## config.mk

```make
export PLATFORM = ihp-sg13g2
export DESIGN_NAME = mul_div_unit
export DESIGN_NICKNAME = d
export VERILOG_FILES = /design/src/rtl/mul_div_unit.sv
export SDC_FILE = /design/constraint.sdc
export NUM_CORES = 1
export LEC_CHECK = 0
export BUFFER_PORTS_ARGS = -buffer_cell sg13g2_buf_2
export CAP_MARGIN = 20
export CORE_MARGIN = 24
export CORE_UTILIZATION = 34
export DETAILED_ROUTE_END_ITERATION = 10
export PLACE_DENSITY = 0.49
export SYNTH_ARGS = -nofsm -noshare
export SYNTH_HDL_FRONTEND = slang
export SYNTH_SLANG_ARGS = --single-unit
export TNS_END_PERCENT = 10
```

## constraint.sdc

```tcl
create_clock -name clk -period 3.29 [get_ports clk]
set_input_delay 0.329 -clock clk [delete_from_list [all_inputs] [get_ports clk]]
set_output_delay 0.329 -clock clk [all_outputs]
set_load 0.01 [all_outputs]
```

## src/rtl/mul_div_unit.sv

```systemverilog
// Iterative HI/LO multiply/divide unit: 32-step shift-add multiply and restoring
// divide on operand magnitudes, followed by one sign-fix cycle that commits HI/LO.
module mul_div_unit #(
    parameter int XLEN = 32,
    parameter int ITER = 32
) (
    input  logic            clk,
    input  logic            reset,
    input  logic            start,
    input  logic [2:0]      op,
    input  logic [XLEN-1:0] rs_val,
    input  logic [XLEN-1:0] rt_val,
    output logic            busy,
    output logic            done,
    output logic            div_by_zero,
    output logic [XLEN-1:0] hi,
    output logic [XLEN-1:0] lo
);
    localparam int CW = $clog2(ITER + 1);

    typedef enum logic [1:0] {S_IDLE, S_CALC, S_FIX} state_t;

    state_t              state_q, state_d;
    logic [CW-1:0]       cnt_q, cnt_d;
    logic [2*XLEN-1:0]   acc_q, acc_d;
    logic [XLEN-1:0]     opb_q, opb_d;
    logic                is_div_q, is_div_d;
    logic                neg_res_q, neg_res_d;
    logic                neg_rem_q, neg_rem_d;
    logic [XLEN-1:0]     hi_q, hi_d;
    logic [XLEN-1:0]     lo_q, lo_d;
    logic                busy_q, busy_d;
    logic                done_q, done_d;
    logic                dbz_q, dbz_d;

    // Operand preparation for a new command
    logic            is_signed;
    logic            rs_neg, rt_neg;
    logic [XLEN-1:0] rs_mag, rt_mag;

    always_comb begin
        is_signed = ~op[0];
        rs_neg    = is_signed & rs_val[XLEN-1];
        rt_neg    = is_signed & rt_val[XLEN-1];
        rs_mag    = rs_neg ? (~rs_val + 1'b1) : rs_val;
        rt_mag    = rt_neg ? (~rt_val + 1'b1) : rt_val;
    end

    // One iteration of each algorithm; acc holds {upper, lower} halves
    logic [XLEN:0]   mul_sum;
    logic [XLEN:0]   div_top;
    logic            div_ge;
    logic [XLEN-1:0] div_rem;

    always_comb begin
        mul_sum = {1'b0, acc_q[2*XLEN-1:XLEN]} + (acc_q[0] ? {1'b0, opb_q} : '0);
        div_top = acc_q[2*XLEN-1:XLEN-1];
        div_ge  = div_top >= {1'b0, opb_q};
        // The true difference always fits XLEN bits when div_ge holds
        div_rem = div_ge ? (div_top[XLEN-1:0] - opb_q) : div_top[XLEN-1:0];
    end

    // Sign correction of the finished magnitudes
    logic [2*XLEN-1:0] prod_fix;
    logic [XLEN-1:0]   quot_fix, rem_fix;

    always_comb begin
        prod_fix = neg_res_q ? (~acc_q + 1'b1) : acc_q;
        quot_fix = neg_res_q ? (~acc_q[XLEN-1:0] + 1'b1) : acc_q[XLEN-1:0];
        rem_fix  = neg_rem_q ? (~acc_q[2*XLEN-1:XLEN] + 1'b1) : acc_q[2*XLEN-1:XLEN];
    end

    always_comb begin
        state_d   = state_q;
        cnt_d     = cnt_q;
        acc_d     = acc_q;
        opb_d     = opb_q;
        is_div_d  = is_div_q;
        neg_res_d = neg_res_q;
        neg_rem_d = neg_rem_q;
        hi_d      = hi_q;
        lo_d      = lo_q;
        busy_d    = busy_q;
        done_d    = 1'b0;
        dbz_d     = 1'b0;
        unique case (state_q)
            S_IDLE: begin
                if (start && !op[2]) begin
                    acc_d     = {{XLEN{1'b0}}, rs_mag};
                    opb_d     = rt_mag;
                    is_div_d  = op[1];
                    neg_res_d = rs_neg ^ rt_neg;
                    neg_rem_d = rs_neg;
                    cnt_d     = '0;
                    busy_d    = 1'b1;
                    state_d   = S_CALC;
                end else if (start && op == 3'b100) begin
                    hi_d = rs_val;
                end else if (start && op == 3'b101) begin
                    lo_d = rs_val;
                end
            end
            S_CALC: begin
                if (is_div_q) begin
                    acc_d = {div_rem, acc_q[XLEN-2:0], div_ge};
                end else begin
                    acc_d = {mul_sum, acc_q[XLEN-1:1]};
                end
                cnt_d = cnt_q + CW'(1);
                if (cnt_q == CW'(ITER - 1)) begin
                    state_d = S_FIX;
                end
            end
            S_FIX: begin
                if (!is_div_q) begin
                    {hi_d, lo_d} = prod_fix;
                end else if (opb_q == '0) begin
                    dbz_d = 1'b1;
                end else begin
                    lo_d = quot_fix;
                    hi_d = rem_fix;
                end
                done_d  = 1'b1;
                busy_d  = 1'b0;
                state_d = S_IDLE;
            end
            default: state_d = S_IDLE;
        endcase
    end

    always_ff @(posedge clk) begin
        if (reset) begin
            state_q   <= S_IDLE;
            cnt_q     <= '0;
            acc_q     <= '0;
            opb_q     <= '0;
            is_div_q  <= 1'b0;
            neg_res_q <= 1'b0;
            neg_rem_q <= 1'b0;
            hi_q      <= '0;
            lo_q      <= '0;
            busy_q    <= 1'b0;
            done_q    <= 1'b0;
            dbz_q     <= 1'b0;
        end else begin
            state_q   <= state_d;
            cnt_q     <= cnt_d;
            acc_q     <= acc_d;
            opb_q     <= opb_d;
            is_div_q  <= is_div_d;
            neg_res_q <= neg_res_d;
            neg_rem_q <= neg_rem_d;
            hi_q      <= hi_d;
            lo_q      <= lo_d;
            busy_q    <= busy_d;
            done_q    <= done_d;
            dbz_q     <= dbz_d;
        end
    end

    assign busy        = busy_q;
    assign done        = done_q;
    assign div_by_zero = dbz_q;
    assign hi          = hi_q;
    assign lo          = lo_q;
endmodule

```

Word-level counts from Yosys, hierarchy flattened
Index checks and enable logic that the tools add are counted.
{"block": "totals", "ff_bits": 174, "inputBits": 70, "wordCells": 89}
{"block": "op_classes", "addsub": 8, "n_lt_le_gt_ge": 1, "n_eq_ne": 12, "n_mux": 30, "bitwise": 11, "reduce_logical": 15}
{"operator": "$mux W32", "count": 15}
{"operator": "$mux W64", "count": 3}
{"operator": "$add A32 B1 Y32 const B", "count": 4}
{"operator": "$not A32 Y32", "count": 4}
{"operator": "$pmux W32 S2", "count": 2}
{"operator": "$pmux W64 S2", "count": 1}
{"operator": "$add A64 B1 Y64 const B", "count": 1}
{"operator": "$not A64 Y64", "count": 1}
{"operator": "$add A32 B32 Y33", "count": 1}
{"operator": "$ge A33 B32 Y1", "count": 1}
{"operator": "$logic_not A32 Y1", "count": 1}
{"operator": "$sub A32 B32 Y32", "count": 1}
{"operator": "$ne A2 B2 Y1 const B", "count": 6}
{"operator": "$pmux W6 S2", "count": 1}
{"operator": "$reduce_and A2 Y1", "count": 4}
{"operator": "$add A6 B1 Y6 const B", "count": 1}
{"operator": "$eq A3 B3 Y1 const B", "count": 2}
{"operator": "$eq A6 B5 Y1 const B", "count": 1}
{"operator": "$mux W6", "count": 1}
{"operator": "$reduce_and A5 Y1", "count": 1}
{"operator": "$mux W2", "count": 2}
{"operator": "$pmux W2 S2", "count": 1}
{"operator": "$reduce_and A4 Y1", "count": 1}
{"operator": "$reduce_bool A2 Y1", "count": 2}
{"operator": "other kinds (12)", "count": 19}

Logic depth before layout (Yosys ltp)
Gate-level depths: netlist of run 1.
{"block": "logic_depth", "ltp_word": 6, "ltp_mapped": 27, "ltp_nobuf": 19}

Worst setup path after synthesis of run 1
No wires, ideal clock.
{"block": "synth_path", "path_type": "register to register", "start": "register acc_q[1]", "end": "register hi_q[25] (netlist: hi[25])", "setup_time_ns": 0.128, "t_arrival_ns": 2.936, "required_ns": 3.162, "path_slack_ns": 0.227, "stages_incl_launch_ff": 28, "synth_period_minus_slack_ns": 3.063, "path_cell_list": "dfrbpq_1 > buf_8 > or4_1 > buf_4 > nor4_2 > nand4_1 > buf_2 > nor4_2 > nand2_2 > or4_1 > buf_2 > or3_1 > buf_4 > nor3_2 > nand2b_2 > or3_1 > buf_4 > or4_1 > o21ai_1 > buf_4 > nand2b_2 > nand3b_1 > buf_4 > o21ai_1 > xor2_1 > a21oi_2 > nand2_2 > a21oi_2"}
{"block": "synth_via", "elab_chain_cells": 5}
{"element": "start, declared", "line_no": "25", "text": "logic [2*XLEN-1:0] acc_q, acc_d;"}
{"element": "start signal, assigned", "line_no": "135", "text": "acc_q <= '0;"}
{"element": "start signal, assigned", "line_no": "148", "text": "acc_q <= acc_d;"}
{"element": "$not A64 Y64", "line_no": "68", "text": "prod_fix = neg_res_q ? (~acc_q + 1'b1) : acc_q;"}
{"element": "$add A64 B1 Y64", "line_no": "68"}
{"element": "$mux W64", "line_no": "68"}
{"element": "$mux W32", "line_no": "115", "text": "if (!is_div_q) begin"}
{"element": "$pmux W32 S2", "line_no": "86", "text": "unique case (state_q)"}
{"element": "end signal, assigned", "line_no": "153", "text": "hi_q <= hi_d;"}
{"element": "end, declared", "line_no": "30", "text": "logic [XLEN-1:0] hi_q, hi_d;"}
No other way between the ends.
A chain may end at the register's enable or synchronous reset.

Worst setup path after layout of run 1
{"block": "layout_path", "start": "register acc_q[3]", "end": "register hi_q[28] (netlist: hi[28])"}
The elaborated chain is that of the path after synthesis.

==> results of run 1 <==
[logic make-up after synthesis]
| kind of cell | Yosys count | share of synthesized area |
|---|---|---|
| simple gates | 882 | 0.263 |
| compound gates | 601 | 0.206 |
| buf+inv | 349 | 0.0996 |
| xor+xnor | 247 | 0.127 |
| flops | 174 | 0.303 |
| mux | 2 | 0.00129 |
| other cells | 1 | 0.000258 |
[worst max-delay path: cells and delay by family (launching register included)]
family	cells	cell delay (ns)
AND/OR/NAND/NOR	14	2.10
AO/OA/AOI/OAI	4	0.52
flip-flops	1	0.17
buffers and inverters	1	0.08
XOR/XNOR	1	0.19
[final cells by class]
| class | instances | area, µm² | area share |
|---|---|---|---|
| repair buffers | 458 | 3700 | 0.112 |
| tie cells | 174 | 1260 | 0.0382 |
| multi-input cells | 1732 | 16900 | 0.512 |
| inverters | 63 | 347 | 0.0105 |
| clock buffers | 49 | 2220 | 0.0673 |
| clock inverters | 14 | 76.2 | 0.00231 |
| flip-flops and latches | 174 | 8530 | 0.258 |
[stage by stage]
| step | instances | setup TNS [ns] | instance area, µm² | setup slack (ns) |
|---|---|---|---|---|
| after detailed placement | 2589 | -0.0603 | 30500 | -0.0603 |
| final | 2664 | 0 | 33000 | 0.103 |
| after floorplan | 2429 | 0 | 29400 | 0.227 |
| after global routing | 2664 | -0.576 | 33000 | -0.141 |
| after CTS | 2652 | 0 | 32800 | 0.00250 |
| after global placement | 2589 | -0.0355 | 30500 | -0.0355 |
[metal layers]
layer / share of wire / GRT usage / vias up
Metal2: 0.51 / 0.214 / 7458
Metal5: 0.00071 / 0 / -
Metal4: 0.031 / 0.000906 / 4
Metal1: - / - / 8232
Metal3: 0.46 / 0.152 / 354
[state kept, by name, summed over array words and instances (netlist names)]
| register | cells |
|---|---|
| is_div_q | 1 |
| lo | 32 |
| div_by_zero | 1 |
| state_q | 2 |
| acc_q | 64 |
| neg_res_q | 1 |
| cnt_q | 6 |
| busy | 1 |
| done | 1 |
| neg_rem_q | 1 |
| opb_q | 32 |
| hi | 32 |
[layout by cell type (no fill, tap or decap), types with 3 or more instances in the layout]
cell type  count
nor3_2         7
and3_1         5
a221oi_1      21
nor4_2         9
o21ai_1      274
nand2b_1      57
buf_4          3
xor2_1        90
a21oi_2       12
nand2_1      296
or3_1          6
nor2b_2        3
a21oi_1      210
buf_2        159
or4_1          7
xnor2_1      157
nor2_1       231
dfrbpq_1     171
nor4_1        14
nand2b_2       7
or2_1         23
nand3_1       37
tiehi        174
nor3_1        76
buf_16        49
and2_1        30
nand4_1       14
a21o_1        28
dfrbpq_2       3
nand2_2        4
inv_1         75
buf_1        292
a22oi_1       54
buf_8          4
nor2b_1       43
nand3b_1      11
[worst max path at each step]
stage	start	to	slack, ns	depth (start not counted)
2_1_floorplan	acc_q[1]$_SDFFE_PP0P_	hi[25]$_SDFFE_PP0P_	0.23	27
3_3_place_gp	rs_val[0]	acc_q[31]$_SDFFE_PP0P_	-0.04	20
3_5_place_dp	rs_val[0]	acc_q[31]$_SDFFE_PP0P_	-0.06	20
4_1_cts	acc_q[0]$_SDFFE_PP0P_	hi[28]$_SDFFE_PP0P_	0.003	20
5_1_grt	acc_q[3]$_SDFFE_PP0P_	hi[28]$_SDFFE_PP0P_	-0.14	20
6_report	acc_q[3]$_SDFFE_PP0P_	hi[28]$_SDFFE_PP0P_	0.10	20
[timing repair]
item,in CTS,in global routing
resized for setup,0,25
setup endpoints to repair,0,61
hold buffers,0,0
setup buffers,0,12
endpoints found under the hold margin,0,0
[power groups by stage]
stage | logic [mW] | clock network, mW | registers [mW]
floorplan | 0.637 | 0 | 3.01
global placement | 0.833 | 0 | 3.07
detailed placement | 0.837 | 0 | 3.07
CTS | 0.841 | 3.11 | 3.05
global route | 0.949 | 3.22 | 3.06
finish | 0.855 | 3.07 | 3.05
==> metrics, run 1 <==
status=complete, but fails checks; failing checks=fanout limit; hold depth=3; Fillers=~5400; Slew @ Worst Pin=slightly below 0.9 ns; Int Pwr=5.48 mW; per-cell routed wire length=about 30 µm; H-Tree Depth=5; die width=roughly 340 µm; Slowest cell on crit path=or4_1; LEAKAGE=3150 nW; synth warn=1; Post-DRT Antenna Nets=0; Mean Syn Cell Area=12.5 µm²; largest cells by area after synthesis=dfrbpq_1 30%, o21ai_1 8.8%, xnor2_1 8.1%; vias in the first global route=16100; P&R area growth vs syn=17.3%; # Taps=0; top cell type's share of synthesized area=0.303; Crit path top cell by count=or4_1; post-synthesis sequential area ratio=0.303; drt via density=6.02; Synth top cells by count=296 x nand2_1, 274 x o21ai_1, 231 x nor2_1, 216 x a21oi_1, 198 x buf_1; Period Utilization, post-route=0.969; final clock skew=around 0.0063 ns; WHS=approximately 0.22 ns; critical path data arrival time=around 3.4 ns; total power=around 7.0 mW; unrepaired setup endpoints after global routing=true; global route overflow=0; synth unique cells=37; clock root cell=buf_16; clock slew at reported path FFs=approximately 0.02 ns; GP Congestion=0.530; final count of negative-setup-slack endpoints=0; Max Clk Rate=about 0.31 GHz; DRT iter0 DRCs=between 800 and 900; Post-Route WL=78800 µm; PortBufs=about 140; # IOs=between 100 and 150; Reg2Reg Depth=20; Slew headroom=0.646; overall die area=about 0.11 mm²; Post-Synthesis Cells=around 2300; # DRC=0; Skew-Pair Late Insertion Delay=approximately 0.3 ns; first-pass GRT wire length=about 120000 µm; Fin. Hold Viols=0; Final HPWL DP=around 64000 µm; Cell Chain, Critical Path=or4_1 -> nor4_2 -> nand4_1 -> nor4_2 -> nand2_2 -> or4_1 -> or3_1 -> nor3_2 -> nand2b_2 -> or3_1 -> buf_2 -> or4_1 -> o21ai_1 -> nand2b_2 -> nand3b_1 -> o21ai_1 -> xor2_1 -> a21oi_2 -> nand2_2 -> a21oi_2; final core occ=0.405; fin. max-slew vios=0; Core Footprint=roughly 0.082 mm²; Metal4 wire length=around 2400 µm; Power Density=211 mW/mm²; worst reg-to-reg setup slack=approximately 0.10 ns; Max-Cap Viols=0; total track usage=0.0904; count leader, synth=nand2_1; most common flop cell mapped by yosys=dfrbpq_1; Longest Clk Path Bufs=3; Metal3 wire len=roughly 36000 µm; Combinational Power Share=0.123; Hold Crit Endpoint=is_div_q$_SDFFE_PP0P_; hold path start=op[1]; biggest area consumer among synthesized cells=dfrbpq_1; reg2reg end=hi[28]$_SDFFE_PP0P_; fin crit period=between 3 and 4 ns; DRT Pass-1 Iters=5; Crit. End Element=flop; Hold Crit Class=in2reg; total CTS buffers=49; Core Rows=75; Die Y=about 340 µm; proportion of layout cells with a drive suffix above 1=0.0991; critical path's largest stage delay=0.23 ns; Initial Util=0.346; antenna violations before repair=0; Post-Syn Area=0.0282 mm²; r2r startpoint=acc_q[3]$_SDFFE_PP0P_; CTS tree=done; # diodes=0; CP max FO=4; Psw=approximately 1.5 mW; Sw Share=0.214; flops & latches, synth=174; peak supply drop=between 5 and 6 mV; Seq pwr share=0.438; pins over their fanout limit=1; wire length on Metal2=~40000 µm; Worst Path Class, Setup=reg2reg; nets=about 2700; largest net degree at the start of global routing=17; Vias=~16000; Clock power frac=0.440; Worst Setup Start Kind=flop; Critical Path RT=3.47 ns; CTS Sinks=between 150 and 200
Note: power is estimated with default switching activity, not from simulation.
==> inputs of run 2 (changes only) <==
--- a/config.mk
+++ b/config.mk
@@ -8,9 +8,10 @@
 export BUFFER_PORTS_ARGS = -buffer_cell sg13g2_buf_2
 export CAP_MARGIN = 20
 export CORE_MARGIN = 24
-export CORE_UTILIZATION = 34
+export CORE_UTILIZATION = 30
 export DETAILED_ROUTE_END_ITERATION = 10
-export PLACE_DENSITY = 0.49
+export PLACE_DENSITY = 0.44
+export RECOVER_POWER = 100
 export SYNTH_ARGS = -nofsm -noshare
 export SYNTH_HDL_FRONTEND = slang
 export SYNTH_SLANG_ARGS = --single-unit
==> run 2 against run 1 <==
Against the previous run: the run ends with fanout limit, setup timing unresolved; non-clock buffer count is the same; register-to-register slack lost 0.13 ns; combinational power grew 2.3%; power grew 0.48%; via count fell by 0.71%; clock-buffer cell count unchanged; final cell count did not move; clock skew rose by 0.019 ns; sequential power hardly changed; hold slack worse by 0.0013 ns; sequential cell count unchanged; global-route usage down 0.65 points.
==> metrics, run 2 (synthesized netlist as in run 1, its figures left out) <==
status=complete, but fails checks; failing checks=fanout limit, setup timing; drt via density=5.98 (-0.71%); pins over their fanout limit=1 (unchanged); setup TNS=-0.0245 ns (-0.0245 ns); die width=354 µm (+5.5%); PortBufs=136 (unchanged); CP max FO=6 (+2); most frequent cells in the layout=364 x buf_1, 292 x nand2_1, 274 x o21ai_1; Hold Crit Class=in2reg; Clock power frac=0.440 (about the same); # IOs=137 (unchanged); first-pass GRT wire length=120000 µm (+2.7%); nets=2722 (unchanged); per-cell routed wire length=30.7 µm (+3.8%); r2r startpoint=opb_q[1]$_SDFFE_PP0P_; fin cells=2664 (unchanged); Post-Route WL=81700 µm (+3.8%); register area=0.00854 mm² (+0.11%); Slew @ Worst Pin=0.871 ns (-0.0176 ns); Critical Path RT=3.48 ns (about the same); Power Density=213 mW/mm² (+0.79%); fin crit period=3.31 ns (+0.127 ns); Fin. Hold Viols=0 (unchanged); # diodes=0 (unchanged); area of the multi-input gates=0.0169 mm² (+0.14%); Slowest cell on crit path=dfrbpq_2; unrepaired setup endpoints after global routing=true; total CTS buffers=49 (unchanged); pre-CTS setup slack=-0.0389 ns (+0.0214 ns); CTS Sinks=174 (unchanged); Core Footprint=0.0926 mm² (+14%); number of flip-flops in the largest register=64 (unchanged); Post-DRT Antenna Nets=0 (unchanged); CTS tree=done; Worst Path Class, Setup=reg2reg; Sw Share=0.217 (+0.00288); Skew-Pair Late Insertion Delay=0.32 ns (+0.02 ns); fin. max-slew vios=0 (unchanged); GR Util Metal4=0.00237 (+0.00146); Metal3 Usage GRT=0.152 (-0.000494); Die Y=354 µm (+5.5%); # Taps=0 (unchanged); Psw=1.52 mW (+1.8%); DRT iter0 DRCs=855 (-0.35%); placed cell count=2553 (-1.4%); final clock skew=0.0249 ns (+0.0186 ns); LEAKAGE=3820 nW (+21%); Max Clk Rate=0.302 GHz (-3.8%); gr busiest metal=Metal2; critical path data arrival time=3.51 ns (+0.15 ns); hold path start=rt_val[0]; peak supply drop=5.86 mV (+13%); Reg with most FFs=acc_q; vias in the first global route=16200 (+0.53%); antenna violations before repair=0 (unchanged); critical path's largest stage delay=0.22 ns (about the same); Longest Clk Path Bufs=3 (unchanged); Final HPWL DP=66800 µm (+4.3%); Crit. End Element=flop; P&R area growth vs syn=17.0%; clock slew at reported path FFs=0.02 ns (about the same); Max-Cap Viols=0 (unchanged); Combinational Power Share=0.125 (+0.002); GP Congestion=0.526 (-0.72%); largest net degree at the start of global routing=17 (unchanged); Final Worst Setup Slack=-0.0245 ns (-0.127 ns); Core Rows=80 (+6.7%); total track usage=0.0839 (-0.00651); Worst Setup Start Kind=flop; Crit path top cell by count=buf_1; final count of negative-setup-slack endpoints=1 (+1); DRT Pass-1 Iters=5 (unchanged); GR Util Metal2=0.184 (-0.0302); Period Utilization, post-route=1.01 (+0.0387); most common cell after layout, fill and taps aside=buf_1; Slew headroom=0.653 (+0.00700); Vias=15900 (-0.71%); Seq pwr share=0.435 (-0.003); Int Pwr=5.49 mW (+0.10%); overall die area=0.126 mm² (+11%); global route overflow=0 (unchanged); Fillers=6376 (+19%); H-Tree Depth=5 (unchanged); clock root cell=buf_16; proportion of layout cells with a drive suffix above 1=0.0770 (-0.0221); # DRC=0 (unchanged); CP Launch Point=opb_q[1]$_SDFFE_PP0P_; Initial Util=0.304 (-0.0414)
## run 2: cell count changes in the layout (fill, tap and decap cells not counted), moves of 2 or more
cell      previous run  this run
dfrbpq_1           171       166
nand2_1            296       292
a21oi_2             12        15
nand2_2              4         8
buf_4                3         5
a21oi_1            210       207
buf_1              292       364
buf_2              159        86
dfrbpq_2             3         8
## run 2: worst paths after layout
| kind | endpoint | slack, ns | cells after the start |
|---|---|---|---|
| setup / recovery | acc_q[32]$_SDFFE_PP0P_ | -0.02 | 41 |
| hold / removal | opb_q[0]$_SDFFE_PP0P_ | 0.22 | 3 |
| setup reg to reg | acc_q[32]$_SDFFE_PP0P_ | -0.02 | 41 |
| hold reg to reg | cnt_q[2]$_SDFFE_PP0P_ | 0.29 | 2 |
## run 2: stage by stage
step,power (mW),util,hold slack (ns),area (µm²)
after floorplan,3.65,-,0.265,29400
after global placement,3.92,0.327,0.280,30300
after detailed placement,3.92,0.327,0.282,30300
after CTS,7.04,0.352,0.159,32600
after global routing,7.27,0.356,0.111,32900
final,7.01,0.356,0.218,32900
## run 2: area by class of cell
class	instances	share of cell area
inverter	63	0.0106
tie	174	0.0383
multi-input combinational	1732	0.514
clock buffer	49	0.0675
sequential	174	0.259
clock inverter	14	0.00231
timing repair buffer	458	0.108
## run 2: repair_timing
action	in CTS	in global routing
gates cloned	0	0
setup buffers	0	49
gates resized for setup	2	34
pin swaps	2	31
hold buffers	0	0
setup endpoints to repair	15	52
## run 2: power groups by stage
stage | registers [mW] | clock network, mW | logic, mW
final | 3.05 | 3.08 | 0.875
after global placement | 3.07 | 0 | 0.852
after floorplan | 3.01 | 0 | 0.637
after CTS | 3.05 | 3.13 | 0.856
after global routing | 3.06 | 3.24 | 0.974
after detailed placement | 3.07 | 0 | 0.851
## run 2: metal layers
layer | wire length [µm] | vias up
Metal5 | 26 | -
Metal4 | 2480 | 10
Metal3 | 40600 | 337
Metal2 | 38600 | 7369
Metal1 | - | 8218
## run 2: critical path: cells and delay by family (launching register included)
kind	cells	cell delay, ns
flops	1	0.22
simple gates	1	0.08
buf+inv	36	2.55
xor+xnor	2	0.20
compound gates	2	0.16
==> inputs of run 3 (changes only) <==
--- a/config.mk
+++ b/config.mk
@@ -5,12 +5,12 @@
 export SDC_FILE = /design/constraint.sdc
 export NUM_CORES = 1
 export LEC_CHECK = 0
-export BUFFER_PORTS_ARGS = -buffer_cell sg13g2_buf_2
 export CAP_MARGIN = 20
 export CORE_MARGIN = 24
 export CORE_UTILIZATION = 30
 export DETAILED_ROUTE_END_ITERATION = 10
-export PLACE_DENSITY = 0.44
+export DONT_BUFFER_PORTS = 1
+export PLACE_DENSITY = 0.42
 export RECOVER_POWER = 100
 export SYNTH_ARGS = -nofsm -noshare
 export SYNTH_HDL_FRONTEND = slang
==> run 3 against run 2 <==
Against the previous run: the run still ends with fanout limit, setup timing unresolved; global-route usage hardly changed; clock-buffer cell count stayed put; hold slack worse by 0.14 ns; sequential share of layout area is 1.0 points higher; power is 1.3% lower; critical path depth is 19 lower; sequential cell count stayed put; final cell count is 6.0% lower; maximum frequency is 0.64% higher; wire length is 0.15% higher; critical path type unchanged; largest cell class unchanged.
==> metrics, run 3 (synthesized netlist as in run 1, its figures left out) <==
status=complete, but fails checks; failing checks=fanout limit, setup timing; Longest Clk Path Bufs=3 (unchanged); antenna violations before repair=0 (unchanged); Post-CTS Hold Fix Bufs=0 (unchanged); first-pass GRT wire length=119000 µm (-0.83%); global route overflow=0 (unchanged); Max Clk Rate=0.304 GHz (+0.64%); Slew @ Worst Pin=0.764 ns (-0.107 ns); Critical Path RT=3.48 ns (about the same); Hold Crit Class=in2reg; final core occ=0.342 (-0.0139); CTS tree=done; Worst Path Class, Setup=reg2reg; Post-Route WL=81900 µm (+0.15%); final clock skew=0.0310 ns (+0.00605 ns); # diodes=0 (unchanged); Post-DRT Antenna Nets=0 (unchanged); number of flip-flops in the largest register=64 (unchanged); Period Utilization, post-route=1.00 (-0.00640); critical path data arrival time=3.48 ns (-0.03 ns); CTS Sinks=174 (unchanged); Final HPWL DP=66100 µm (-1.0%); Core Rows=80 (unchanged); proportion of layout cells with a drive suffix above 1=0.0523 (-0.0247); Die Y=354 µm (unchanged); Skew-Pair Late Insertion Delay=0.32 ns (about the same); Slew headroom=0.695 (+0.0426); Final Worst Setup Slack=-0.00347 ns (+0.0210 ns); peak supply drop=7.65 mV (+31%); die width=354 µm (unchanged); # IOs=137 (unchanged); Max-Cap Viols=0 (unchanged); # Taps=0 (unchanged); WHS=0.0769 ns (-0.141 ns); LEAKAGE=3910 nW (+2.3%); drt via density=6.07 (+1.5%); Initial Util=0.304 (unchanged); DRT iter0 DRCs=779 (-8.9%); total track usage=0.0842 (+0.000364); largest net degree at the start of global routing=133 (+116); clock slew at reported path FFs=0.02 ns (about the same); DRT Pass-1 Iters=7 (+2); Fin. Hold Viols=0 (unchanged); most frequent cells in the layout=296 x nand2_1, 274 x o21ai_1, 267 x buf_1; most common cell after layout, fill and taps aside=nand2_1; total CTS buffers=49 (unchanged); Reg with most FFs=acc_q; Vias=15200 (-4.5%); unrepaired setup endpoints after global routing=true; Worst Setup Start Kind=flop; P&R area growth vs syn=12.4%; Crit. End Element=flop; # DRC=0 (unchanged); fin. max-slew vios=0 (unchanged); GP Congestion=0.519 (-1.3%); Core Footprint=0.0926 mm² (unchanged); pins over their fanout limit=1 (unchanged); Power Density=219 mW/mm² (+2.7%); clock root cell=buf_16; overall die area=0.126 mm² (unchanged); nets=2563 (-5.8%); vias in the first global route=15400 (-4.9%); H-Tree Depth=5 (unchanged); final count of negative-setup-slack endpoints=1 (unchanged); per-cell routed wire length=32.7 µm (+6.5%); PortBufs=0 (-100%); fin crit period=3.29 ns (-0.0210 ns); CP max FO=4 (-2)
run 3: cell types whose count changed in the layout (fill, tap and decap cells not counted), sizes merged:
cell,delta
buf,-159
run 3: final timing paths:
path                           end                   from  slack [ns]  depth (start not counted)
max reg2reg    hi[25]$_SDFFE_PP0P_  acc_q[3]$_SDFFE_PP0P_      -0.003                         22
max            hi[25]$_SDFFE_PP0P_  acc_q[3]$_SDFFE_PP0P_      -0.003                         22
min            lo[10]$_SDFFE_PP0P_                  reset        0.08                          1
min reg2reg  cnt_q[2]$_SDFFE_PP0P_  cnt_q[2]$_SDFFE_PP0P_        0.29                          2
run 3: worst max-delay path: stages, from the launching register on:
cell and delay (ns):
dfrbpq_2 0.18, or4_1 0.24, nor4_2 0.13, nand4_1 0.13, buf_2 0.12, nor4_2 0.13
nand2_2 0.08, or4_1 0.22, or3_1 0.19, nor3_2 0.13, nand2b_2 0.08, or3_1 0.21
or4_1 0.20, o21ai_1 0.11, buf_2 0.12, nand2b_2 0.07, nand3b_1 0.12, buf_4 0.11
o21ai_1 0.11, xor2_1 0.26, a21oi_2 0.12, nand2_2 0.05, a21oi_2 0.05
run 3: stage by stage:
step	setup TNS, ns	total power, mW	worst slack (ns)	area, µm²	cells
2_1_floorplan	0	3.65	0.227	29400	2429
3_3_place_gp	-1.05	3.84	-0.176	29100	2425
4_1_cts	-0.0184	6.96	-0.0184	31500	2494
5_1_grt	-5.40	7.18	-0.267	31700	2505
6_report	-0.00347	6.92	-0.00347	31700	2505
3_5_place_dp	-1.74	3.85	-0.196	29100	2425
run 3: cell type report:
class                   instances  area (µm²)
fillers                      6304       61000
multi-input cells            1732       16900
flip-flops and latches        174        8530
repair buffers                299        2320
clock buffers                  49        2220
tie cells                     174        1260
inverters                      63         347
clock inverters                14        76.2
run 3: report_power, final:
part / total, mW / internal [mW] / switching [mW]
Sequential: 3.06 / 2.98 / 0.0759
Clock: 3.08 / 2.17 / 0.904
Combinational: 0.784 / 0.302 / 0.481
run 3: routing by layer:
layer   wire length, µm  track usage
Metal2            39400        0.190
Metal3            40200        0.150
Metal4             2140      0.00130
Metal5               60            0
run 3: timing repair:
action	in CTS	in global routing
resized for setup	4	29
pin swaps	5	29
setup buffers	6	11
endpoints found under the hold margin	0	0
gates cloned	0	0
endpoints found under the setup margin	40	61
